The PDK used here is ASAP7 with modified .lib files: the timing, capacitance and power values were changed, while the .lef, .gds and wire RC files are unchanged. All results below are for the modified .lib, and differ from what the original PDK gives.

`src/rtl/mult_div_if.sv`:
```
// mult_div_if: request/result bus between a requester (master) and mult_div (slave)
interface mult_div_if;
    logic        start;
    logic [1:0]  op;
    logic [31:0] a;
    logic [31:0] b;
    logic        busy;
    logic        done;
    logic [31:0] hi;
    logic [31:0] lo;
    modport master (output start, op, a, b, input busy, done, hi, lo);
    modport slave  (input start, op, a, b, output busy, done, hi, lo);
endinterface

```
`src/rtl/mult_div.sv`:
```
// mult_div: 32-cycle iterative MULTU/MULT/DIVU/DIV unit; define MULT_DIV_DIVIDE_EN to build the divider
module mult_div (
    input  logic      clk,
    input  logic      rst,
    mult_div_if.slave bus
);
    typedef enum logic [1:0] {IDLE, RUN, DONE} state_t;
    state_t      r_state;
    logic [1:0]  r_op;
    logic        r_sa;
    logic        r_sb;
    logic [31:0] r_m;
    logic [31:0] r_p;
    logic [31:0] r_q;
    logic [4:0]  r_cnt;
    logic [31:0] w_ma;
    logic [31:0] w_mb;
    logic [32:0] w_sum;
    logic [31:0] w_div_p;
    logic [31:0] w_div_q;
    logic [31:0] w_nxt_p;
    logic [31:0] w_nxt_q;
    logic        w_neg;
    logic [63:0] w_mres;
    logic [31:0] w_hi;
    logic [31:0] w_lo;
`ifdef MULT_DIV_DIVIDE_EN
    logic [32:0] w_rs;
    logic        w_ge;
`endif
    // Operand magnitudes; the signs are kept aside and applied when the result is loaded
    always_comb begin
        w_ma = (bus.op[0] && bus.a[31]) ? -bus.a : bus.a;
        w_mb = (bus.op[0] && bus.b[31]) ? -bus.b : bus.b;
    end
    // One iteration: shift-add on {r_p,r_q} for multiply, restoring shift-subtract for divide
    always_comb begin
        w_sum = {1'b0, r_p} + (r_q[0] ? {1'b0, r_m} : 33'd0);
`ifdef MULT_DIV_DIVIDE_EN
        w_rs    = {r_p, r_q[31]};
        w_ge    = w_rs >= {1'b0, r_m};
        w_div_p = w_ge ? w_rs[31:0] - r_m : w_rs[31:0];
        w_div_q = {r_q[30:0], w_ge};
`else
        w_div_p = '0;
        w_div_q = '0;
`endif
        w_nxt_p = r_op[1] ? w_div_p : w_sum[32:1];
        w_nxt_q = r_op[1] ? w_div_q : {w_sum[0], r_q[31:1]};
    end
    // Sign fix-up of the final iteration's output; a zero divisor forces an all-ones quotient
    always_comb begin
        w_neg  = r_op[0] && (r_sa ^ r_sb);
        w_mres = w_neg ? -{w_nxt_p, w_nxt_q} : {w_nxt_p, w_nxt_q};
`ifdef MULT_DIV_DIVIDE_EN
        w_hi = !r_op[1] ? w_mres[63:32] : (r_op[0] && r_sa) ? -w_nxt_p : w_nxt_p;
        w_lo = !r_op[1] ? w_mres[31:0] : (r_m == '0) ? '1 : w_neg ? -w_nxt_q : w_nxt_q;
`else
        w_hi = r_op[1] ? '0 : w_mres[63:32];
        w_lo = r_op[1] ? '0 : w_mres[31:0];
`endif
    end
    // Control FSM with registered busy/done/hi/lo
    always_ff @(posedge clk or posedge rst) begin
        if (rst) begin
            r_state  <= IDLE;
            r_op     <= '0;
            r_sa     <= 1'b0;
            r_sb     <= 1'b0;
            r_m      <= '0;
            r_p      <= '0;
            r_q      <= '0;
            r_cnt    <= '0;
            bus.busy <= 1'b0;
            bus.done <= 1'b0;
            bus.hi   <= '0;
            bus.lo   <= '0;
        end else begin
            case (r_state)
                IDLE: begin
                    bus.done <= 1'b0;
                    if (bus.start) begin
                        r_op     <= bus.op;
                        r_sa     <= bus.a[31];
                        r_sb     <= bus.b[31];
                        r_m      <= w_mb;
                        r_q      <= w_ma;
                        r_p      <= '0;
                        r_cnt    <= '0;
                        bus.busy <= 1'b1;
                        r_state  <= RUN;
                    end
                end
                RUN: begin
                    r_p   <= w_nxt_p;
                    r_q   <= w_nxt_q;
                    r_cnt <= r_cnt + 5'd1;
                    if (r_cnt == 5'd31) begin
                        bus.hi   <= w_hi;
                        bus.lo   <= w_lo;
                        bus.done <= 1'b1;
                        bus.busy <= 1'b0;
                        r_state  <= DONE;
                    end
                end
                DONE: begin
                    bus.done <= 1'b0;
                    r_state  <= IDLE;
                end
                default: r_state <= IDLE;
            endcase
        end
    end
endmodule

```
`src/flat_wrapper.sv`:
```
// flat-port wrapper written by rule: the top's interface ports become plain ports
module mult_div_flat 
  (clk, rst, bus_start, bus_op, bus_a, bus_b, bus_busy, bus_done, bus_hi, bus_lo);
  mult_div_if bus_i ();
  input  logic clk;
  input  logic rst;
  input wire logic [$bits(bus_i.start)-1:0] bus_start;
  input wire logic [$bits(bus_i.op)-1:0] bus_op;
  input wire logic [$bits(bus_i.a)-1:0] bus_a;
  input wire logic [$bits(bus_i.b)-1:0] bus_b;
  output wire logic [$bits(bus_i.busy)-1:0] bus_busy;
  output wire logic [$bits(bus_i.done)-1:0] bus_done;
  output wire logic [$bits(bus_i.hi)-1:0] bus_hi;
  output wire logic [$bits(bus_i.lo)-1:0] bus_lo;
  assign bus_i.start = bus_start;
  assign bus_i.op = bus_op;
  assign bus_i.a = bus_a;
  assign bus_i.b = bus_b;
  assign bus_busy = bus_i.busy;
  assign bus_done = bus_i.done;
  assign bus_hi = bus_i.hi;
  assign bus_lo = bus_i.lo;
  mult_div u_core (.clk(clk), .rst(rst), .bus(bus_i));
endmodule
```
`config.mk`:
```
export PLATFORM = asap7
export DESIGN_NAME = mult_div_flat
export DESIGN_NICKNAME = d
export VERILOG_FILES = /design/src/rtl/mult_div_if.sv /design/src/rtl/mult_div.sv /design/src/flat_wrapper.sv
export SDC_FILE = /design/constraint.sdc
export NUM_CORES = 1
export LEC_CHECK = 0
export ABC_AREA = 1
export BUFFER_PORTS_ARGS = -buffer_cell BUFx2_ASAP7_75t_R
export CAP_MARGIN = 20
export CORE_ASPECT_RATIO = 0.75
export CORE_UTILIZATION = 55
export CORNER = TC
export DETAILED_ROUTE_END_ITERATION = 6
export PLACE_DENSITY = 0.8
export SKIP_CTS_REPAIR_TIMING = 1
export SLEW_MARGIN = 5
export SYNTH_ARGS = -nofsm -noshare
export SYNTH_HDL_FRONTEND = slang
export SYNTH_SLANG_ARGS = --single-unit
export TC_NLDM_LIB_FILES = /design/modified/asap7sc7p5t_AO_RVT_TT_nldm_211120.lib /design/modified/asap7sc7p5t_INVBUF_RVT_TT_nldm_220122.lib /design/modified/asap7sc7p5t_OA_RVT_TT_nldm_211120.lib /design/modified/asap7sc7p5t_SIMPLE_RVT_TT_nldm_211120.lib /design/modified/asap7sc7p5t_SEQ_RVT_TT_nldm_220123.lib
```
`constraint.sdc`:
```
# times in ps, capacitances in fF
create_clock -name clk -period 655 [get_ports clk]
set_clock_uncertainty 20 [all_clocks]
set_input_delay 131 -clock clk [delete_from_list [all_inputs] [get_ports clk]]
set_output_delay 131 -clock clk [all_outputs]
set_load 5 [all_outputs]
```
`asap7_excerpts/config.mk`:
```
# From asap7/config.mk (excerpt)
# The design's config.mk overrides what is set with ?=.
export DONT_USE_CELLS          = *x1p*_ASAP7* *xp*_ASAP7*
export DONT_USE_CELLS          += SDF* ICG*
export IO_PLACER_H             ?= M4
export IO_PLACER_V             ?= M5
export PLACE_DENSITY ?= 0.60
export MIN_ROUTING_LAYER       ?= M2
export MIN_CLK_ROUTING_LAYER   ?= M4
export MAX_ROUTING_LAYER       ?= M7
```
`asap7_excerpts/tech.lef`:
```
# From asap7/lef/asap7_tech_1x_201209.lef (excerpt)
LAYER M2
  TYPE ROUTING ;
  DIRECTION HORIZONTAL ;
  WIDTH 0.018 ;
  PITCH 0.045 0.036 ;
END M2
LAYER M3
  TYPE ROUTING ;
  DIRECTION VERTICAL ;
  PITCH 0.036 ;
  WIDTH 0.018 ;
END M3
LAYER M4
  TYPE ROUTING ;
  DIRECTION HORIZONTAL ;
  PITCH 0.048 ;
  WIDTH 0.024 ;
END M4
LAYER M5
  TYPE ROUTING ;
  DIRECTION VERTICAL ;
  PITCH 0.048 ;
  WIDTH 0.024 ;
END M5
LAYER M6
  TYPE ROUTING ;
  DIRECTION HORIZONTAL ;
  PITCH 0.064 ;
  WIDTH 0.032 ;
END M6
LAYER M7
  TYPE ROUTING ;
  DIRECTION VERTICAL ;
  PITCH 0.064 ;
  WIDTH 0.032 ;
  TYPE ROUTING ;
  DIRECTION VERTICAL ;
END M7
# From asap7/lef/asap7sc7p5t_28_R_1x_220121a.lef (excerpt)
SITE asap7sc7p5t
  CLASS CORE ;
  SIZE 0.054 BY 0.270 ;
END asap7sc7p5t
```
`asap7_excerpts/setRC.tcl`:
```
# From asap7/setRC.tcl (excerpt)
# Resistance in kohm and capacitance in fF, per um of wire. Final timing uses extracted values instead.
set_layer_rc -layer M2 -resistance 4.62311E-02 -capacitance 1.84542E-01
set_layer_rc -layer M3 -resistance 3.63251E-02 -capacitance 1.53955E-01
set_layer_rc -layer M4 -resistance 2.03083E-02 -capacitance 1.89434E-01
set_layer_rc -layer M5 -resistance 1.93005E-02 -capacitance 1.71593E-01
set_layer_rc -layer M6 -resistance 1.18619E-02 -capacitance 1.76146E-01
set_layer_rc -layer M7 -resistance 1.25311E-02 -capacitance 1.47030E-01
set_wire_rc -signal -resistance 3.23151E-02 -capacitance 1.73323E-01
set_wire_rc -clock -resistance 5.13971E-02 -capacitance 1.44549E-01
```
`asap7_excerpts/modified/cells.lib`:
```
/* modified .lib: these are not the original PDK's values */
/* Excerpt of the modified library that the flow read. Cells: for some kinds of gate, the type with
   the most total area after synthesis of the first run. It also covers part of the worst setup path
   after layout of the first run. Delay tables are given for some arcs of that path, cut to the rows
   and columns near its slews and loads. Where several tables fit an arc's edges, the slowest sets
   its delay; tables that set no delay on this path are left out. The other tables are samples, cut
   to their first index points. Units and nominal conditions, the same in each file, are given once.
   Other cells, attributes and tables are omitted. */
/* /design/modified/asap7sc7p5t_AO_RVT_TT_nldm_211120.lib (modified) */
library (asap7sc7p5t_AO_RVT_TT_nldm_211120) {
  delay_model : table_lookup;
  capacitive_load_unit (1,ff);
  leakage_power_unit : "1pW";
  time_unit : "1ps";
  voltage_unit : "1V";
  nom_voltage : 0.7;
  lu_table_template (delay_template_7x7_x1) {
    variable_1 : input_net_transition;
    variable_2 : total_output_net_capacitance;
  }
  cell (AOI21x1_ASAP7_75t_R) {
    area : 0.11664;
    leakage_power () {
      value : 196.786;
    }
    pin (Y) {
      direction : output;
      function : "(!A1 * !B) + (!A2 * !B)";
      timing () {
        related_pin : "B";
        timing_sense : negative_unate;
        timing_type : combinational;
        when : "(A1 * !A2)";
        cell_fall (delay_template_7x7_x1) {
          index_1 ("20, 40, 80");
          index_2 ("0.72, 1.44, 2.88");
          values ( \
            "8.01183, 9.8568, 12.8138", \
            "10.5049, 13.0973, 17.1377", \
            "13.906, 17.4402, 23.0238" \
          );
        }
      }
    }
    pin (A1) {
      direction : input;
      capacitance : 0.756514;
    }
    pin (A2) {
      direction : input;
      capacitance : 0.655037;
    }
    pin (B) {
      direction : input;
      capacitance : 0.771372;
    }
  }
}
/* /design/modified/asap7sc7p5t_INVBUF_RVT_TT_nldm_220122.lib (modified) */
library (asap7sc7p5t_INVBUF_RVT_TT_nldm_211120) {
  lu_table_template (delay_template_7x7_x1) {
    variable_1 : input_net_transition;
    variable_2 : total_output_net_capacitance;
  }
  cell (BUFx2_ASAP7_75t_R) {
    area : 0.0729;
    leakage_power () {
      value : 154.161;
    }
    pin (Y) {
      direction : output;
      function : "A";
    }
    pin (A) {
      direction : input;
      capacitance : 0.438109;
    }
  }
  cell (BUFx6f_ASAP7_75t_R) {
    area : 0.1458;
    pin (Y) {
      direction : output;
      function : "A";
      timing () {
        related_pin : "A";
        timing_sense : positive_unate;
        timing_type : combinational;
        cell_rise (delay_template_7x7_x1) {
          index_1 ("20, 40, 80");
          index_2 ("23.04, 46.08, 92.16");
          values ( \
            "21.9601, 31.8436, 51.5608", \
            "25.2527, 35.1575, 54.9144", \
            "29.7316, 39.6604, 59.3817" \
          );
        }
      }
    }
    pin (A) {
      direction : input;
      capacitance : 0.986353;
    }
  }
  cell (INVx1_ASAP7_75t_R) {
    area : 0.04374;
    leakage_power () {
      value : 64.4601;
    }
    pin (Y) {
      direction : output;
      function : "!A";
      timing () {
        related_pin : "A";
        timing_sense : negative_unate;
        timing_type : combinational;
        cell_rise (delay_template_7x7_x1) {
          index_1 ("10, 20, 40");
          index_2 ("0.72, 1.44, 2.88");
          values ( \
            "10.7002, 14.2876, 21.2949", \
            "14.2596, 18.7804, 26.0325", \
            "19.2986, 25.4593, 34.7304" \
          );
        }
      }
    }
    pin (A) {
      direction : input;
      capacitance : 0.477345;
    }
  }
}
/* /design/modified/asap7sc7p5t_OA_RVT_TT_nldm_211120.lib (modified) */
library (asap7sc7p5t_OA_RVT_TT_nldm_211120) {
  lu_table_template (delay_template_7x7_x1) {
    variable_1 : input_net_transition;
    variable_2 : total_output_net_capacitance;
  }
  cell (OAI21x1_ASAP7_75t_R) {
    area : 0.11664;
    leakage_power () {
      value : 212.929;
    }
    pin (Y) {
      direction : output;
      function : "(!A1 * !A2) + (!B)";
      timing () {
        related_pin : "B";
        timing_sense : negative_unate;
        timing_type : combinational;
        when : "(!A1 * A2)";
        cell_rise (delay_template_7x7_x1) {
          index_1 ("5, 10, 20, 40");
          index_2 ("0.72, 1.44");
          values ( \
            "4.58928, 5.75768", \
            "5.92997, 7.19579", \
            "7.84711, 9.57567", \
            "10.4385, 12.9011" \
          );
        }
      }
    }
    pin (A1) {
      direction : input;
      capacitance : 0.94554;
    }
    pin (A2) {
      direction : input;
      capacitance : 0.809622;
    }
    pin (B) {
      direction : input;
      capacitance : 1.06309;
    }
  }
}
/* /design/modified/asap7sc7p5t_SIMPLE_RVT_TT_nldm_211120.lib (modified) */
library (asap7sc7p5t_SIMPLE_RVT_TT_nldm_211120) {
  lu_table_template (delay_template_7x7_x1) {
    variable_1 : input_net_transition;
    variable_2 : total_output_net_capacitance;
  }
  power_lut_template (power_template_7x7_x1) {
    variable_1 : input_transition_time;
    variable_2 : total_output_net_capacitance;
  }
  cell (AND2x2_ASAP7_75t_R) {
    area : 0.08748;
    leakage_power () {
      value : 250.143;
    }
    pin (Y) {
      direction : output;
      function : "(A * B)";
      timing () {
        related_pin : "A";
        timing_sense : positive_unate;
        timing_type : combinational;
        cell_rise (delay_template_7x7_x1) {
          index_1 ("5, 10");
          index_2 ("1.44, 2.88");
          values ( \
            "24.1346, 28.585", \
            "25.639, 30.076" \
          );
        }
      }
    }
    pin (A) {
      direction : input;
      capacitance : 0.328662;
    }
    pin (B) {
      direction : input;
      capacitance : 0.357899;
    }
  }
  cell (FAx1_ASAP7_75t_R) {
    area : 0.20412;
    leakage_power () {
      value : 171.873;
    }
    pin (CON) {
      direction : output;
      function : "(!A * !B) + (!A * !CI) + (!B * !CI)";
    }
    pin (SN) {
      direction : output;
      function : "(A * B * !CI) + (A * !B * CI) + (!A * B * CI) + (!A * !B * !CI)";
      timing () {
        related_pin : "CON";
        timing_sense : negative_unate;
        timing_type : combinational_fall;
        when : "(A * B * !CI)";
        cell_fall (delay_template_7x7_x1) {
          index_1 ("20, 40, 80");
          index_2 ("0.72, 1.44, 2.88");
          values ( \
            "15.555, 19.5403, 26.6562", \
            "20.2981, 25.7238, 34.424", \
            "26.4416, 33.9086, 45.5693" \
          );
        }
      }
    }
    pin (A) {
      direction : input;
      capacitance : 1.75388;
    }
    pin (B) {
      direction : input;
      capacitance : 1.91684;
    }
    pin (CI) {
      direction : input;
      capacitance : 1.43468;
    }
  }
  cell (NAND2x1_ASAP7_75t_R) {
    area : 0.08748;
    leakage_power () {
      value : 118.606;
    }
    pin (Y) {
      direction : output;
      function : "(!A) + (!B)";
    }
    pin (A) {
      direction : input;
      capacitance : 0.683226;
    }
    pin (B) {
      direction : input;
      capacitance : 0.683328;
    }
  }
  cell (NAND3x2_ASAP7_75t_R) {
    area : 0.2916;
    pin (Y) {
      direction : output;
      function : "(!A) + (!B) + (!C)";
      timing () {
        related_pin : "C";
        timing_sense : negative_unate;
        timing_type : combinational;
        cell_rise (delay_template_7x7_x1) {
          index_1 ("10, 20, 40");
          index_2 ("5.76, 11.52");
          values ( \
            "22.3886, 32.707", \
            "25.4885, 35.8148", \
            "32.131, 42.5086" \
          );
        }
      }
    }
    pin (A) {
      direction : input;
      capacitance : 1.82425;
    }
    pin (B) {
      direction : input;
      capacitance : 1.78322;
    }
    pin (C) {
      direction : input;
      capacitance : 1.64542;
    }
  }
  cell (NOR2x1_ASAP7_75t_R) {
    area : 0.08748;
    leakage_power () {
      value : 109.144;
    }
    pin (Y) {
      direction : output;
      function : "(!A * !B)";
      timing () {
        related_pin : "A";
        timing_sense : negative_unate;
        timing_type : combinational;
        cell_fall (delay_template_7x7_x1) {
          index_1 ("20, 40, 80");
          index_2 ("0.72, 1.44, 2.88");
          values ( \
            "12.0217, 14.4556, 18.7415", \
            "15.9361, 19.3511, 24.6972", \
            "21.548, 25.8795, 33.2626" \
          );
        }
      }
      internal_power () {
        related_pin : "B";
        rise_power (power_template_7x7_x1) {
          index_1 ("5, 10, 20");
          index_2 ("0.72, 1.44");
          values ( \
            "0.164218, 0.167437", \
            "0.159012, 0.163964", \
            "0.155437, 0.158076" \
          );
        }
      }
    }
    pin (A) {
      direction : input;
      capacitance : 0.921251;
    }
    pin (B) {
      direction : input;
      capacitance : 0.935806;
    }
  }
  cell (OR3x1_ASAP7_75t_R) {
    area : 0.08748;
    leakage_power () {
      value : 132.374;
    }
    pin (Y) {
      direction : output;
      function : "(A) + (B) + (C)";
      timing () {
        related_pin : "A";
        timing_sense : positive_unate;
        timing_type : combinational;
        cell_rise (delay_template_7x7_x1) {
          index_1 ("5, 10");
          index_2 ("0.72, 1.44, 2.88");
          values ( \
            "14.3691, 17.6742, 23.9552", \
            "16.1788, 19.4777, 25.7686" \
          );
        }
      }
    }
    pin (A) {
      direction : input;
      capacitance : 0.561934;
    }
    pin (B) {
      direction : input;
      capacitance : 0.525409;
    }
    pin (C) {
      direction : input;
      capacitance : 0.525681;
    }
  }
  cell (TIEHIx1_ASAP7_75t_R) {
    area : 0.04374;
    leakage_power () {
      value : 1.11358;
    }
    pin (H) {
      direction : output;
      function : "1";
    }
  }
  cell (XNOR2x1_ASAP7_75t_R) {
    area : 0.17496;
    pin (Y) {
      direction : output;
      function : "(A * B) + (!A * !B)";
      timing () {
        related_pin : "B";
        timing_sense : positive_unate;
        timing_type : combinational;
        when : "A";
        cell_rise (delay_template_7x7_x1) {
          index_1 ("10, 20");
          index_2 ("0.72, 1.44");
          values ( \
            "13.3322, 14.6829", \
            "14.8387, 16.1574" \
          );
        }
      }
    }
    pin (A) {
      direction : input;
      capacitance : 1.0333;
    }
    pin (B) {
      direction : input;
      capacitance : 1.03112;
    }
  }
  cell (XOR2x2_ASAP7_75t_R) {
    area : 0.16038;
    leakage_power () {
      value : 323.048;
    }
    pin (Y) {
      direction : output;
      function : "(A * !B) + (!A * B)";
      internal_power () {
        related_pin : "B";
        when : "!A";
        rise_power (power_template_7x7_x1) {
          index_1 ("5, 10, 20");
          index_2 ("1.44, 2.88, 5.76");
          values ( \
            "0.20004, 0.206296, 0.214293", \
            "0.197209, 0.20381, 0.211918", \
            "0.194393, 0.200271, 0.204979" \
          );
        }
      }
    }
    pin (A) {
      direction : input;
      capacitance : 0.626169;
    }
    pin (B) {
      direction : input;
      capacitance : 0.660981;
    }
  }
}
/* /design/modified/asap7sc7p5t_SEQ_RVT_TT_nldm_220123.lib (modified) */
library (asap7sc7p5t_SEQ_RVT_TT_nldm_220123) {
  lu_table_template (delay_template_7x7) {
    variable_1 : input_net_transition;
    variable_2 : total_output_net_capacitance;
  }
  power_lut_template (passive_power_template_7x1) {
    variable_1 : input_transition_time;
  }
  cell (DFFASRHQNx1_ASAP7_75t_R) {
    area : 0.37908;
    leakage_power () {
      value : 510.742;
    }
    pin (QN) {
      direction : output;
      function : "IQN";
      timing () {
        related_pin : "CLK";
        timing_sense : non_unate;
        timing_type : rising_edge;
        cell_rise (delay_template_7x7) {
          index_1 ("5, 10, 20");
          index_2 ("0.72, 1.44, 2.88, 5.76");
          values ( \
            "43.0802, 47.437, 54.6013, 66.4513", \
            "44.529, 48.8843, 56.0535, 67.9043", \
            "47.3475, 51.7174, 58.8789, 70.7255" \
          );
        }
      }
    }
    pin (CLK) {
      direction : input;
      capacitance : 0.347174;
      internal_power () {
        when : "(!D * !RESETN * !SETN * !QN)";
        rise_power (passive_power_template_7x1) {
          index_1 ("5, 10");
          values ( \
            "0.18424, 0.182235" \
          );
        }
      }
    }
    pin (D) {
      direction : input;
      capacitance : 0.421259;
    }
    pin (RESETN) {
      direction : input;
      capacitance : 0.554842;
    }
    pin (SETN) {
      direction : input;
      capacitance : 0.809588;
    }
    ff (IQN,IQNN) {
      clear : "!SETN";
      clocked_on : "CLK";
      next_state : "!D";
      preset : "!RESETN";
    }
  }
}
```
The following results are with the modified .lib, not the original.
Word level (Yosys, flattened, before mapping)
Index checks and enable logic that the tools add are counted.
Widths: inputs -> output; s select.

operators by class
  bitwise operators = 1
  equality and inequality tests = 5
  $add $sub $neg = 5
  multiplexer cells = 22
  reductions and logical operators = 13

operators by type and width
  kind                 number
  $mux 32              9
  $pmux 32 s2          2
  $mux 64              1
  $neg 32->32          2
  $neg 64->64          1
  $add 32x33->33       1
  $pmux 5 s2           1
  $reduce_and 2->1     5
  $add 5x1->5 const B  1
  $eq 5x5->1 const B   1
  $mux 5               1
  $mux 2               2
  $pmux 1 s2           2
  $pmux 2 s2           1
  $reduce_bool 2->1    2
  $logic_and 1x1->1    3
  $mux 1               3
  $reduce_and 3->1     1
  $eq 2x1->1 const B   1
  $eq 2x2->1 const B   1
  $logic_not 2->1      1
  $ne 2x1->1 const B   1
  $ne 2x2->1 const B   1
  $reduce_or 2->1      1
  $xor 1x1->1          1

storage, ports and cells
  flip-flop bits (word level) = 173
  output and inout bits = 66
  input port bits = 69
  word-level logic and storage cells = 58

Logic depth before layout (Yosys ltp)
Gate-level depths: netlist of the first run.

  depth after elaboration = 6
  gate-level depth with buffers = 20
  mapped depth without buffers = 17

Worst setup path before layout of the first run
OpenSTA, ideal clock, no wires.

  path type = register to register
  start point = register u_core.r_q[0]
  end point = register, netlist name u_core.bus.hi[23]
  buffers on the path = 3
  setup time = 15.1 ps
  setup slack = 255.1 ps
  clock period less this slack = 399.9 ps
  data required time = 619.9 ps
  data arrival time = 364.8 ps
  cell stages (with the launch flop) = 21
  cells stage by stage = DFFASRHQNx1 BUFx12f BUFx12f NOR2x1 NAND2x1 INVx2 FAx1 INVx1 NAND2x1 INVx1 NOR2x1 OAI21x1 AOI21x1 NAND3x2 NOR2x2 NAND3x2 OAI21x1 NAND2x1 XNOR2x1 AO21x1 BUFx3

between the ends
  cells in the longest elaborated chain, start to end = 6
  elaborated cells between the ends (all ways) = 7
  classes of those cells = 2 x add/sub; 5 x mux

RTL lines
  element                            RTL line                        text
  start: declaration                 mult_div.sv:14                  logic [31:0] r_q;
  start signal: assignment           mult_div.sv:87                  r_q <= w_ma;
  start signal: assignment           mult_div.sv:96                  r_q <= w_nxt_q;
  $mux 32 (*)                        mult_div.sv:38                  w_sum = {1'b0, r_p} + (r_q[0] ? {1'b0, r_m} : 33'd0);
  $add 32x33->33 (*)                 mult_div.sv:38
  $mux 32, on equally long branches  mult_div.sv:49, mult_div.sv:48
  $neg 64->64                        mult_div.sv:54                  w_mres = w_neg ? -{w_nxt_p, w_nxt_q} : {w_nxt_p, w_nxt_q};
  $mux 64 (*)                        mult_div.sv:54
  $mux 32 (*)                        mult_div.sv:59                  w_hi = r_op[1] ? '0 : w_mres[63:32];

Every way passes the cells marked *; elsewhere a longest branch is shown, timed or not.
A chain may end at the register's enable or synchronous reset.

Final worst setup path of the first run
  start point = register u_core.r_q[0]
  end point = register, netlist name u_core.bus.hi[23]

between the ends
  cells in the longest elaborated chain, start to end = 6
  elaborated cells between the ends (all ways) = 7
  classes of those cells = 2 x add/sub; 5 x mux

RTL lines
  element                            RTL line
  $mux 32 (*)                        mult_div.sv:38
  $add 32x33->33 (*)                 mult_div.sv:38
  $mux 32, on equally long branches  mult_div.sv:49, mult_div.sv:48
  $neg 64->64                        mult_div.sv:54
  $mux 64 (*)                        mult_div.sv:54
  $mux 32 (*)                        mult_div.sv:59

Marks and branches as above.

The excerpt's cells in the synthesized netlist of the first run
instances and area
  library cell      number  area (µm²)
  DFFASRHQNx1       173     65.581
  NOR2x1            248     21.695
  XOR2x2            125     20.048
  AOI21x1           140     16.330
  OAI21x1           130     15.163
  BUFx2             189     13.778
  NAND2x1           140     12.247
  INVx1             247     10.804
  AND2x2            24      2.100
  XNOR2x1           9       1.575
  NAND3x2           5       1.458
  OR3x1             14      1.225
  BUFx6f            2       0.292
  FAx1              1       0.204
  TIEHIx1           1       0.044
  other types (25)  489     57.343
  all cells         1937    239.885

Worst setup path after layout of the first run, arc by arc
With extracted wires. A load is pins plus wire; the timer also models wire resistance, so a delay can differ from the table's value at that load.

launch
  path type = register to register
  clock arrival at the launching flip-flop = 49.7 ps

arcs
  library cell  arc        edges         wire delay to the input (ps)  input slew (ps)  load capacitance (fF)  cell delay (ps)  arrival at the output (ps)
  DFFASRHQNx1   CLK to QN  rise to rise  0.0                           7.4              2.09                   51.3             101.0
  BUFx6f        A to Y     rise to rise  0.2                           27.5             73.38                  31.5             132.7
  NOR2x2        B to Y     rise to fall  13.1                          90.6             2.31                   21.9             167.6
  FAx1          CI to CON  fall to rise  0.2                           23.7             2.48                   42.6             210.5
  FAx1          CON to SN  rise to fall  0.0                           69.0             0.66                   24.1             234.6
  INVx1         A to Y     fall to rise  0.1                           29.6             1.88                   24.4             259.1
  NAND2x1       B to Y     rise to fall  0.2                           29.8             0.54                   9.4              268.7
  INVx1         A to Y     fall to rise  0.0                           16.2             1.67                   18.1             286.9
  NOR2x1        A to Y     rise to fall  0.1                           23.2             1.93                   16.7             303.7
  OAI21x1       B to Y     fall to rise  0.1                           18.4             0.79                   7.7              311.6
  AOI21x1       B to Y     rise to fall  0.0                           20.2             1.84                   10.6             322.2
  NAND3x2       B to Y     fall to rise  0.2                           13.9             3.37                   17.3             339.7
  NOR2x2        A to Y     rise to fall  0.3                           24.7             4.76                   18.4             358.4
  NAND3x2       C to Y     fall to rise  0.5                           21.6             6.14                   26.5             385.3
  OAI21x1       A2 to Y    rise to fall  0.8                           36.2             1.84                   13.7             399.8
  NAND2x1       B to Y     fall to rise  0.1                           34.7             1.10                   16.6             416.5
  XNOR2x1       B to Y     rise to rise  0.1                           17.7             0.43                   13.9             430.6
  AO21x1        A1 to Y    rise to rise  0.0                           11.3             0.46                   12.6             443.2

end of the path
  data arrival time = 443.2 ps
  data required time = 662.8 ps
  setup slack = 219.6 ps

The following results are with the modified .lib, not the original.
==> metrics.md, run 1 <==
| Metric | Value |
|---|---|
| CP top delay family | simple AND/OR/NAND/NOR gates |
| Reg2Reg Setup Slack | 220 ps |
| Die height | 20.1 µm |
| Register area share after synthesis | 27.3% |
| Worst path max stage delay | 67 ps |
| M4 wire length | 703 µm |
| Critical path type | register to register |
| Post-synth top area cell | DFFASRHQNx1 |
| Worst-Margin Slew | 360 ps |
| Cell with the most instances after synthesis | NOR2x1 |
| RSZ-0062 raised after global routing | false |
| Starting Density | 55.9% |
| Synth Instances | 1937 |
| Worst r2r src | u_core.r_q[0]$_DFFE_PP0P_ |
| Wirelength per Cell | 2.25 µm |
| Fin crit share | 66.5% |
| Count of cell types in the netlist | 40 |
| Area grow syn2layout | 5.52% |
| First-pass GRT wire length | 7.75 mm |
| M3 wire length | 2.11 mm |
| Minimum clock period | 435 ps |
| Final Hold Fails | 0 |
| Crit path DAT | 443 ps |
| Area share of the largest cell type after synthesis | 27.3% |
| Max-slew violation count | 61 |
| Num ports | 135 |
| FF+latch count, synth | 173 |
| Critical Path RT | 663 ps |
| Die area | 525 µm² |
| Port Buffers | 134 |
| Violated checks | max-slew violations |
| Worst setup path startpoint | u_core.r_q[0]$_DFFE_PP0P_ |
| Drt first pass iters | 4 |
| Avg Synthesized Cell Area | 0.124 µm² |
| Rows | 66 |
| Vias | 16500 |
| Worst-Skew Late Latency | 53 ps |
| Initial drt markers | 331 |
| Mapped cell area | 240 µm² |
| Inserted Clock Buffers | 17 |
| Largest net degree at the start of global routing | 145 |
| Status | complete, but fails checks |
| Largest cells by area after synthesis | DFFASRHQNx1, NOR2x1, XOR2x2 |
| Synth warn | 1 |
| Die Span X | 26.1 µm |
| R2r endpoint | u_core.bus.hi[23]$_DFFE_PP0P_ |
| Worst R2R Path Depth | 16 |
| Max Cap Violations | 0 |
| Max H-tree Level | 4 |
| Vias/cell | 7.46 |
| WL final | 4.99 mm |
| Ratio of cells with drive above 1 in the final layout | 24.1% |
| CP endpoint kind | register |
| Static leakage | 269 nW |
| Max Clock Freq | 2300 MHz |
| CTS root buffer | BUFx8 |
| All-Layer GR Usage | 11.6% |
| PD cells | 8560 nW/µm² |
| Top_reg_cell synth | DFFASRHQNx1 |
| Residual DRC | 0 |
| Critical path fanouts, max | 51 |
| Crit path cell chain | BUFx6f, NOR2x2, FAx1, INVx1, NAND2x1, INVx1, NOR2x1, OAI21x1, AOI21x1, NAND3x2, NOR2x2, NAND3x2, OAI21x1, NAND2x1, XNOR2x1, AO21x1 |
| Setup-failing EPs final | 0 |
| Startpoint Class | register |
| Nets | 2142 |
| Worst path slowest cell | FAx1 |
| HP Class | register to register |
| CTS Buffer Depth | 2 |
| Routability cong. | 0.597 |
| Final ANT Viol Nets | 0 |
| Post-synth top cells | NOR2x1, INVx1, BUFx2 |
| Hold WS | 25.0 ps |
| CORE AREA | 429 µm² |
| Setup TNS | 0 ps |
| ANT cells | 0 |
| WP buf/inv | 3 |
| CTS sink cnt | 173 |
| Grt total ovfl | 0 |
| Critical Path Sink | u_core.bus.hi[23]$_DFFE_PP0P_ |
| Slew HR | -12.5% |
| Vias in the first global route | 14500 |
| Stages on worst setup path | 16 |
| Peak VDD IR | 3140 µV |
| CTS tree | done |
| M2 WL | 2.07 mm |
| Final HPWL DP | 3.96 mm |
| Clock-pin slew on the worst setup and hold paths | 12 ps |
| Asr flop ratio synth | 100% |
## routing by layer
metal	share of wire (%)	GRT usage [%]	up-vias
M2	41	32.3	9071
M4	14	3.94	126
M5	2.1	2.26	4
M3	42	19.1	1185
M6	0.020	0	0
M1	-	-	6163
M7	0	0	-
## cell families after synthesis
logic type	count (synthesis)	share of synthesized area [%]
other	1	0.0182
adder cells (fa/ha/maj)	1	0.0851
XOR/XNOR	176	11.9
AO/OA/AOI/OAI	559	25.3
flip-flops	173	27.3
AND/OR/NAND/NOR	561	23.6
buffers and inverters	466	11.8
## flip-flops by register name, indices dropped and copies added, names as in the netlist
signal and count:
u_core.r_sb 1, u_core.r_m 32, u_core.r_sa 1, u_core.r_cnt 5, u_core.bus.hi 32, u_core.bus.busy 1, u_core.r_state 2, u_core.r_q 32
u_core.r_op 2, u_core.bus.done 1, u_core.bus.lo 32, u_core.r_p 32
## cell usage in the layout (no fill, tap or decap), types with 17 or more instances in the layout
| cell | instances |
|---|---|
| AND2x2 | 24 |
| AND3x1 | 17 |
| AO21x1 | 173 |
| AO32x1 | 34 |
| AOI21x1 | 140 |
| AOI22x1 | 22 |
| BUFx2 | 135 |
| DFFASRHQNx1 | 173 |
| INVx1 | 245 |
| NAND2x1 | 140 |
| NAND2x2 | 21 |
| NOR2x1 | 248 |
| NOR2x2 | 39 |
| NOR3x1 | 21 |
| OA21x2 | 48 |
| OAI21x1 | 130 |
| TIEHIx1 | 173 |
| XNOR2x2 | 29 |
| XOR2x2 | 125 |
## metrics by stage
step	area (µm²)	setup WS [ps]	std cells	utilization (%)	power (mW)
floorplan	247	64.1	2109	-	1.79
global placement	246	226	2185	57.3	1.84
detailed placement	246	222	2185	57.3	1.86
CTS	253	220	2217	59.0	2.16
global route	253	201	2217	59.0	2.26
finish	253	220	2217	59.0	2.17
## cell type report
class                      instances  area, µm²
fill                            2208        176
clock buffer                      19       5.55
tie                              173       7.57
clock inverter                    13       1.69
inverter                         264       11.9
sequential                       173       65.6
timing repair buffer             146       11.0
tap                              132       3.85
multi-input combinational       1297        146
## where the power goes
part	switching, mW	leakage (nW)	internal, mW
clock network	0.119	11.8	0.179
logic	0.819	209	0.638
registers	0.109	47.9	0.303
## worst min-delay path by stage
stage	start	endpoint	slack [ps]	depth (start not counted)
after floorplan	u_core.r_q[3]$_DFFE_PP0P_	u_core.r_q[3]$_DFFE_PP0P_	22	1
after global placement	u_core.r_q[3]$_DFFE_PP0P_	u_core.r_q[3]$_DFFE_PP0P_	24	1
after detailed placement	u_core.r_q[4]$_DFFE_PP0P_	u_core.r_q[4]$_DFFE_PP0P_	25	1
after CTS	u_core.r_q[3]$_DFFE_PP0P_	u_core.r_q[3]$_DFFE_PP0P_	25	1
after global routing	u_core.r_q[3]$_DFFE_PP0P_	u_core.r_q[3]$_DFFE_PP0P_	26	1
final	u_core.r_q[3]$_DFFE_PP0P_	u_core.r_q[3]$_DFFE_PP0P_	25	1
(Power assumes the default switching activity.)
==> inputs of run 2 (changes only) <==
--- a/config.mk
+++ b/config.mk
@@ -12,7 +12,7 @@
 export CORE_UTILIZATION = 55
 export CORNER = TC
 export DETAILED_ROUTE_END_ITERATION = 6
-export PLACE_DENSITY = 0.8
+export PLACE_DENSITY = 0.83
 export SKIP_CTS_REPAIR_TIMING = 1
 export SLEW_MARGIN = 5
 export SYNTH_ARGS = -nofsm -noshare
==> constraint.sdc (replaced) <==
# times in ps, capacitances in fF
create_clock -name clk -period 390 [get_ports clk]
set_clock_uncertainty 20 [all_clocks]
set_input_delay 78 -clock clk [delete_from_list [all_inputs] [get_ports clk]]
set_output_delay 78 -clock clk [all_outputs]
set_load 5 [all_outputs]
The following results are with the modified .lib, not the original.
==> run 2 against run 1 <==
Highest routed layer unchanged. The flow now finishes without violations. Critical endpoint is now u_core.bus.hi[31]$_DFFE_PP0P_. Combinational power is 73% higher. Critical path depth stayed put. Clock power rose by 73%. Final cell count up 1.7%. Global-route usage grew 0.31 points. Largest power group unchanged. Core utilization up 1.5 points.
==> metrics.md, run 2 (synthesis gave the netlist of run 1 again) <==
| Metric | Value |
|---|---|
| Status | completed |
| Sw Ratio | 48.5% |
| Slew HR | 31.4% |
| Critical Path RT | 398 ps |
| Rows | 66 |
| RSZ-0062 raised after global routing | true |
| Max H-tree Level | 4 |
| Area grow syn2layout | 8.24% |
| CTS sink cnt | 173 |
| Max Clock Freq | 2650 MHz |
| Vias in the first global route | 15200 |
| Grt total ovfl | 0 |
| First-pass GRT wire length | 7.99 mm |
| Num ports | 135 |
| Final Hold Fails | 0 |
| Crit path cell chain | BUFx8, BUFx12f, NOR2x2, XOR2x2, NAND2x2, NOR2x1, AOI21x1, XOR2x1, INVx2, AOI21x1, NOR2x2, NAND3x2, NOR3x2, AOI21x1, XOR2x1, OAI21x1 |
| Worst path slowest cell | DFFASRHQNx1 |
| Inserted Clock Buffers | 17 |
| Static leakage | 278 nW |
| Starting Density | 55.9% |
| CP dominant cell by count | AOI21x1 |
| Initial drt markers | 443 |
| Clock Power Share | 13.8% |
| Logic gate share of total power | 67.7% |
| Sw power | 1.81 mW |
| Max-slew violation count | 0 |
| Hold WS | 24.3 ps |
| Critical path fanouts, max | 20 |
| Fin crit share | 96.8% |
| Commonest non-fill, non-tap cell in the layout | INVx1 |
| Max Cap Violations | 0 |
| Die Span X | 26.1 µm |
| Ratio of cells with drive above 1 in the final layout | 26.0% |
| Final HPWL DP | 4.06 mm |
| Final ANT Viol Nets | 0 |
| Nets | 2180 |
| CP endpoint kind | register |
| Critical path type | register to register |
| Pwr Total | 3.73 mW |
| Minimum clock period | 377 ps |
| PD cells | 14300 nW/µm² |
| Reg power frac | 18.5% |
| CTS Buffer Depth | 2 |
| Vias | 17000 |
| CTS root buffer | BUFx8 |
| Startpoint Class | register |
| Worst-Skew Late Latency | 51 ps |
| Die area | 525 µm² |
| CTS tree | done |
| Die height | 20.1 µm |
| Clock-pin slew on the worst setup and hold paths | 8 ps |
| All-Layer GR Usage | 11.9% |
| Drt first pass iters | 4 |
| Post-Place Cells | 2205 |
| Worst-Margin Slew | 219 ps |
| ANT cells | 0 |
| Setup TNS | 0 ps |
| Port Buffers | 134 |
| WL final | 5.16 mm |
| Routability cong. | 0.632 |
| Vias/cell | 7.52 |
| Internal power | 1.92 mW |
| Commonest cells after routing, fill and taps aside | INVx1, NOR2x1, AO21x1, DFFASRHQNx1, TIEHIx1 |
| CORE AREA | 429 µm² |
| Peak VDD IR | 6160 µV |
| Largest net degree at the start of global routing | 71 |
| Fin cells | 2255 |
| Crit path DAT | 385 ps |
| Worst path max stage delay | 52 ps |
| HP Class | input port to register |
| Setup-failing EPs final | 0 |
| Wirelength per Cell | 2.29 µm |
| Residual DRC | 0 |
[run 2: changes by cell type in the layout (fill, tap and decap cells not counted), moves of 2 or more]
cell,change
BUFx12f,+2
INVx2,+2
NAND2x2,+3
CKINVDCx5p33,+8
NAND2x1,-3
NOR2x2,+6
BUFx6f,+2
NOR2x1,-6
INVx5,-5
BUFx3,+33
INVx1,-2
[run 2: metal layers]
metal | part of all wire [%] | global-route usage, % | vias to the layer above | wire length [µm]
M1 | - | - | 6231 | -
M2 | 36 | 30.3 | 9240 | 1860
M3 | 47 | 22.3 | 1328 | 2400
M4 | 14 | 3.04 | 153 | 724
M5 | 3.2 | 2.98 | 2 | 165
M6 | 0.019 | 0 | 0 | 1
M7 | 0 | 0 | - | 0
[run 2: final cells by class]
cell class | count | area (µm²)
clock inverter | 15 | 3.91
tap | 132 | 3.85
clock buffer | 17 | 5.31
timing repair buffer | 184 | 14.9
multi-input combinational | 1297 | 147
tie | 173 | 7.57
sequential | 173 | 65.6
fill | 2063 | 170
inverter | 264 | 12.0
[run 2: worst max-delay path, delay by kind of cell, from the launching register on]
kind                      cells  cell delay [ps]
and+or+nand+nor               6              103
buffers and inverters         3               58
DFF                           1               52
xor gates and xnor gates      3               52
AOI/OAI and AO/OA             4               51
[run 2: worst paths after layout]
kind | slack [ps] | end | startpoint | cells past startpoint
max | 13 | u_core.bus.hi[31]$_DFFE_PP0P_ | u_core.r_q[0]$_DFFE_PP0P_ | 16
min reg2reg | 24 | u_core.r_q[4]$_DFFE_PP0P_ | u_core.r_q[4]$_DFFE_PP0P_ | 1
max in group asynchronous | 248 | u_core.r_m[6]$_DFFE_PP0P_ | rst | 3
min | 24 | u_core.r_op[1]$_DFFE_PP0P_ | bus_op[1] | 2
max reg2reg | 13 | u_core.bus.hi[31]$_DFFE_PP0P_ | u_core.r_q[0]$_DFFE_PP0P_ | 16
min in group asynchronous | 25 | u_core.r_q[1]$_DFFE_PP0P_ | rst | 2
[run 2: stage by stage]
stage / instance area [µm²] / setup slack, ps / util (%)
6_report: 260 / 12.6 / 60.5
5_1_grt: 260 / -4.62 / 60.5
4_1_cts: 257 / 12.2 / 59.9
3_5_place_dp: 248 / 14.1 / 57.8
3_3_place_gp: 248 / 18.9 / 57.8
2_1_floorplan: 247 / 3.50 / -
[run 2: power by group through the flow]
| stage | registers [mW] | logic, mW | clock network [mW] |
|---|---|---|---|
| finish | 0.689 | 2.52 | 0.515 |
| global route | 0.699 | 2.64 | 0.532 |
| CTS | 0.685 | 2.48 | 0.515 |
| detailed placement | 0.687 | 2.46 | 0 |
| global placement | 0.683 | 2.43 | 0 |
| floorplan | 0.649 | 2.35 | 0 |
==> inputs of run 3 (changes only) <==
--- a/config.mk
+++ b/config.mk
@@ -5,7 +5,6 @@
 export SDC_FILE = /design/constraint.sdc
 export NUM_CORES = 1
 export LEC_CHECK = 0
-export ABC_AREA = 1
 export BUFFER_PORTS_ARGS = -buffer_cell BUFx2_ASAP7_75t_R
 export CAP_MARGIN = 20
 export CORE_ASPECT_RATIO = 0.75
The following results are with the modified .lib, not the original.
==> run 3 against run 2 <==
The run now ends with negative setup slack unresolved. First-iteration DRC count down 2.7%. Via count up 17%. Die area down 2.8%. Global-route usage up 2.5 points. Total power up 26%. Count of clock-buffer cells in the layout up 2. Setup slack worse by 180 ps. Critical path depth up 1. Flip-flop and latch count unchanged.
==> metrics.md, run 3 <==
| Metric | Value |
|---|---|
| Post-synth top cells | DFFASRHQNx1, BUFx2, NAND2x1 |
| Clock-pin slew on the worst setup and hold paths | 9 ps |
| RSZ-0062 raised after global routing | true |
| Minimum clock period | 558 ps |
| Crit path DAT | 577 ps |
| Synth warn | 1 |
| Startpoint Class | register |
| Vias | 19800 |
| Drt first pass iters | 4 |
| Sw power | 1.99 mW |
| Ratio of cells with drive above 1 in the final layout | 49.4% |
| Worst-Margin Slew | 157 ps |
| PD cells | 15900 nW/µm² |
| Clock Power Share | 10.9% |
| Starting Density | 55.9% |
| Register area | 65.6 µm² |
| Asr flop ratio synth | 100% |
| Crit path cell chain | BUFx3, NOR3x2, FAx1, BUFx3, AOI221x1, AOI221x1, OR4x1, OA211x2, OR2x2, OR5x1, BUFx3, OR4x1, OR5x1, OR4x1, BUFx3, OR5x1, AND3x1 |
| Die area | 510 µm² |
| Status | complete, but fails checks |
| Top_reg_cell synth | DFFASRHQNx1 |
| Setup TNS | -3725 ps |
| Rows | 65 |
| Post-Place Cells | 2513 |
| Final WS setup | -168 ps |
| WL final | 6.22 mm |
| Mapped cell area | 233 µm² |
| CORE AREA | 416 µm² |
| Synth Instances | 1784 |
| Violated checks | negative setup slack |
| HP Class | input port to register |
| Area grow syn2layout | 26.7% |
| Peak VDD IR | 6470 µV |
| Logic gate share of total power | 74.6% |
| Area share of the largest cell type after synthesis | 28.2% |
| Routability cong. | 0.632 |
| Final HPWL DP | 4.85 mm |
| Cell with the most instances after synthesis | DFFASRHQNx1 |
| CP endpoint kind | register |
| Max Cap Violations | 0 |
| Static leakage | 365 nW |
| Vias/cell | 7.73 |
| CTS tree | done |
| Port Buffers | 134 |
| Largest cells by area after synthesis | DFFASRHQNx1, XNOR2x2, NAND2x1 |
| Inserted Clock Buffers | 17 |
| CP dominant cell by count | BUFx3 |
| Nets | 2491 |
| Critical Path RT | 410 ps |
| Count of cell types in the netlist | 40 |
| Critical path type | register to register |
| Worst path slowest cell | OR5x1 |
| WP buf/inv | 4 |
| Vias in the first global route | 17800 |
| Reg power frac | 14.5% |
| CTS Buffer Depth | 2 |
| CTS root buffer | BUFx8 |
| First-pass GRT wire length | 9.34 mm |
| Max H-tree Level | 4 |
| Max Clock Freq | 1790 MHz |
| Register area share after synthesis | 28.2% |
| Worst path max stage delay | 50 ps |
| CP top delay family | simple AND/OR/NAND/NOR gates |
| Pwr Total | 4.69 mW |
| Largest net degree at the start of global routing | 62 |
| Sw Ratio | 42.3% |
| Residual DRC | 0 |
| Multi-input logic area | 150 µm² |
| Grt total ovfl | 0 |
| Fin cells | 2564 |
| FF+latch count, synth | 173 |
| # fillers | 1810 |
| Internal power | 2.70 mW |
| CTS sink cnt | 173 |
| All-Layer GR Usage | 14.5% |
| Die height | 19.8 µm |
| Slew HR | 51.0% |
| Max-slew violation count | 0 |
| Post-synth top area cell | DFFASRHQNx1 |
| Initial drt markers | 431 |
| Commonest cells after routing, fill and taps aside | BUFx3, DFFASRHQNx1, TIEHIx1 |
| Critical path fanouts, max | 4 |
| ANT cells | 0 |
| Wirelength per Cell | 2.42 µm |
| Worst-Skew Late Latency | 51 ps |
| Setup-failing EPs final | 48 |
| Num ports | 135 |
| Fin crit share | 143% |
| Commonest non-fill, non-tap cell in the layout | BUFx3 |
| Final Hold Fails | 0 |
| Die Span X | 25.7 µm |
| Avg Synthesized Cell Area | 0.130 µm² |
| Final ANT Viol Nets | 0 |
run 3: cell types whose count changed after synthesis, sizes merged, moves of 39 or more:
| cell | previous run | this run |
|---|---|---|
| INV | 264 | 133 |
| AO21 | 173 | 116 |
| XNOR2 | 38 | 105 |
| OAI21 | 130 | 37 |
| OR3 | 14 | 66 |
| OR2 | 9 | 48 |
| AOI21 | 140 | 61 |
| AND3 | 17 | 61 |
| XOR2 | 138 | 56 |
| NOR2 | 287 | 65 |
| AND2 | 24 | 75 |
| OA21 | 48 | 137 |
run 3: cell families (layout without fill, tap and decap cells):
family,count (synthesis),in the layout,share of synthesized area (%)
adders and majority gates,14,14,0.821
buffers and inverters,308,786,8.03
other,1,173,0.0188
xor gates and xnor gates,161,161,11.1
DFF,173,173,28.2
AOI/OAI and AO/OA,550,550,28.7
and+or+nand+nor,577,577,23.1
run 3: through the flow:
step                hold slack, ps  utilization, %  setup WS, ps  area, µm²
finish                        22.4            70.8          -168        295
global route                  20.7            70.8          -183        295
CTS                           21.8            69.8          -168        290
detailed placement            25.8            68.0          -166        283
global placement              24.7            68.0          -154        283
floorplan                     21.2               -          -267        242
run 3: path summary, 6_finish.rpt:
kind                                               startpoint                            end  slack, ps  cells after the start
min in group asynchronous                                 rst  u_core.bus.lo[17]$_DFFE_PP0P_         31                      2
worst max-delay path                u_core.r_q[0]$_DFFE_PP0P_  u_core.bus.hi[30]$_DFFE_PP0P_       -168                     17
max in group asynchronous                                 rst     u_core.r_m[19]$_DFFE_PP0P_        234                      3
worst min-delay path                                bus_b[26]     u_core.r_m[26]$_DFFE_PP0P_         22                      3
worst min register to register  u_core.bus.lo[27]$_DFFE_PP0P_  u_core.bus.lo[27]$_DFFE_PP0P_         25                      1
worst max register to register      u_core.r_q[0]$_DFFE_PP0P_  u_core.bus.hi[30]$_DFFE_PP0P_       -168                     17
run 3: area by class of cell:
cell class	instances	area share [%]
Clock buffer	19	1.93
Clock inverter	13	0.633
Inverter	133	2.01
Multi-Input combinational cell	1302	51.0
Sequential cell	173	22.3
Tap cell	130	1.29
Tie cell	173	2.57
Timing Repair Buffer	621	18.3
run 3: worst reg2reg max path, stage delays in order, from the launching register on:
cell	delay [ps]
DFFASRHQNx1	49
BUFx3	19
NOR3x2	15
FAx1	25
BUFx3	20
AOI221x1	16
AOI221x1	19
OR4x1	40
OA211x2	29
OR2x2	26
OR5x1	44
BUFx3	14
OR4x1	42
OR5x1	50
OR4x1	41
BUFx3	15
OR5x1	42
AND3x1	20
run 3: power groups by stage:
stage / Clock, mW / Combinational, mW / Sequential (mW)
4_1_cts: 0.511 / 3.41 / 0.676
6_report: 0.512 / 3.50 / 0.681
2_1_floorplan: 0 / 2.45 / 0.674
3_5_place_dp: 0 / 3.39 / 0.677
5_1_grt: 0.528 / 3.62 / 0.692
3_3_place_gp: 0 / 3.32 / 0.672
run 3: per-layer routing:
metal	track usage [%]	vias up	wire, µm
M2	34.4	10600	1990
M1	-	7303	-
M6	0	0	1
M4	7.51	169	1250
M5	2.81	2	147
M7	0	-	0
M3	26.5	1768	2830
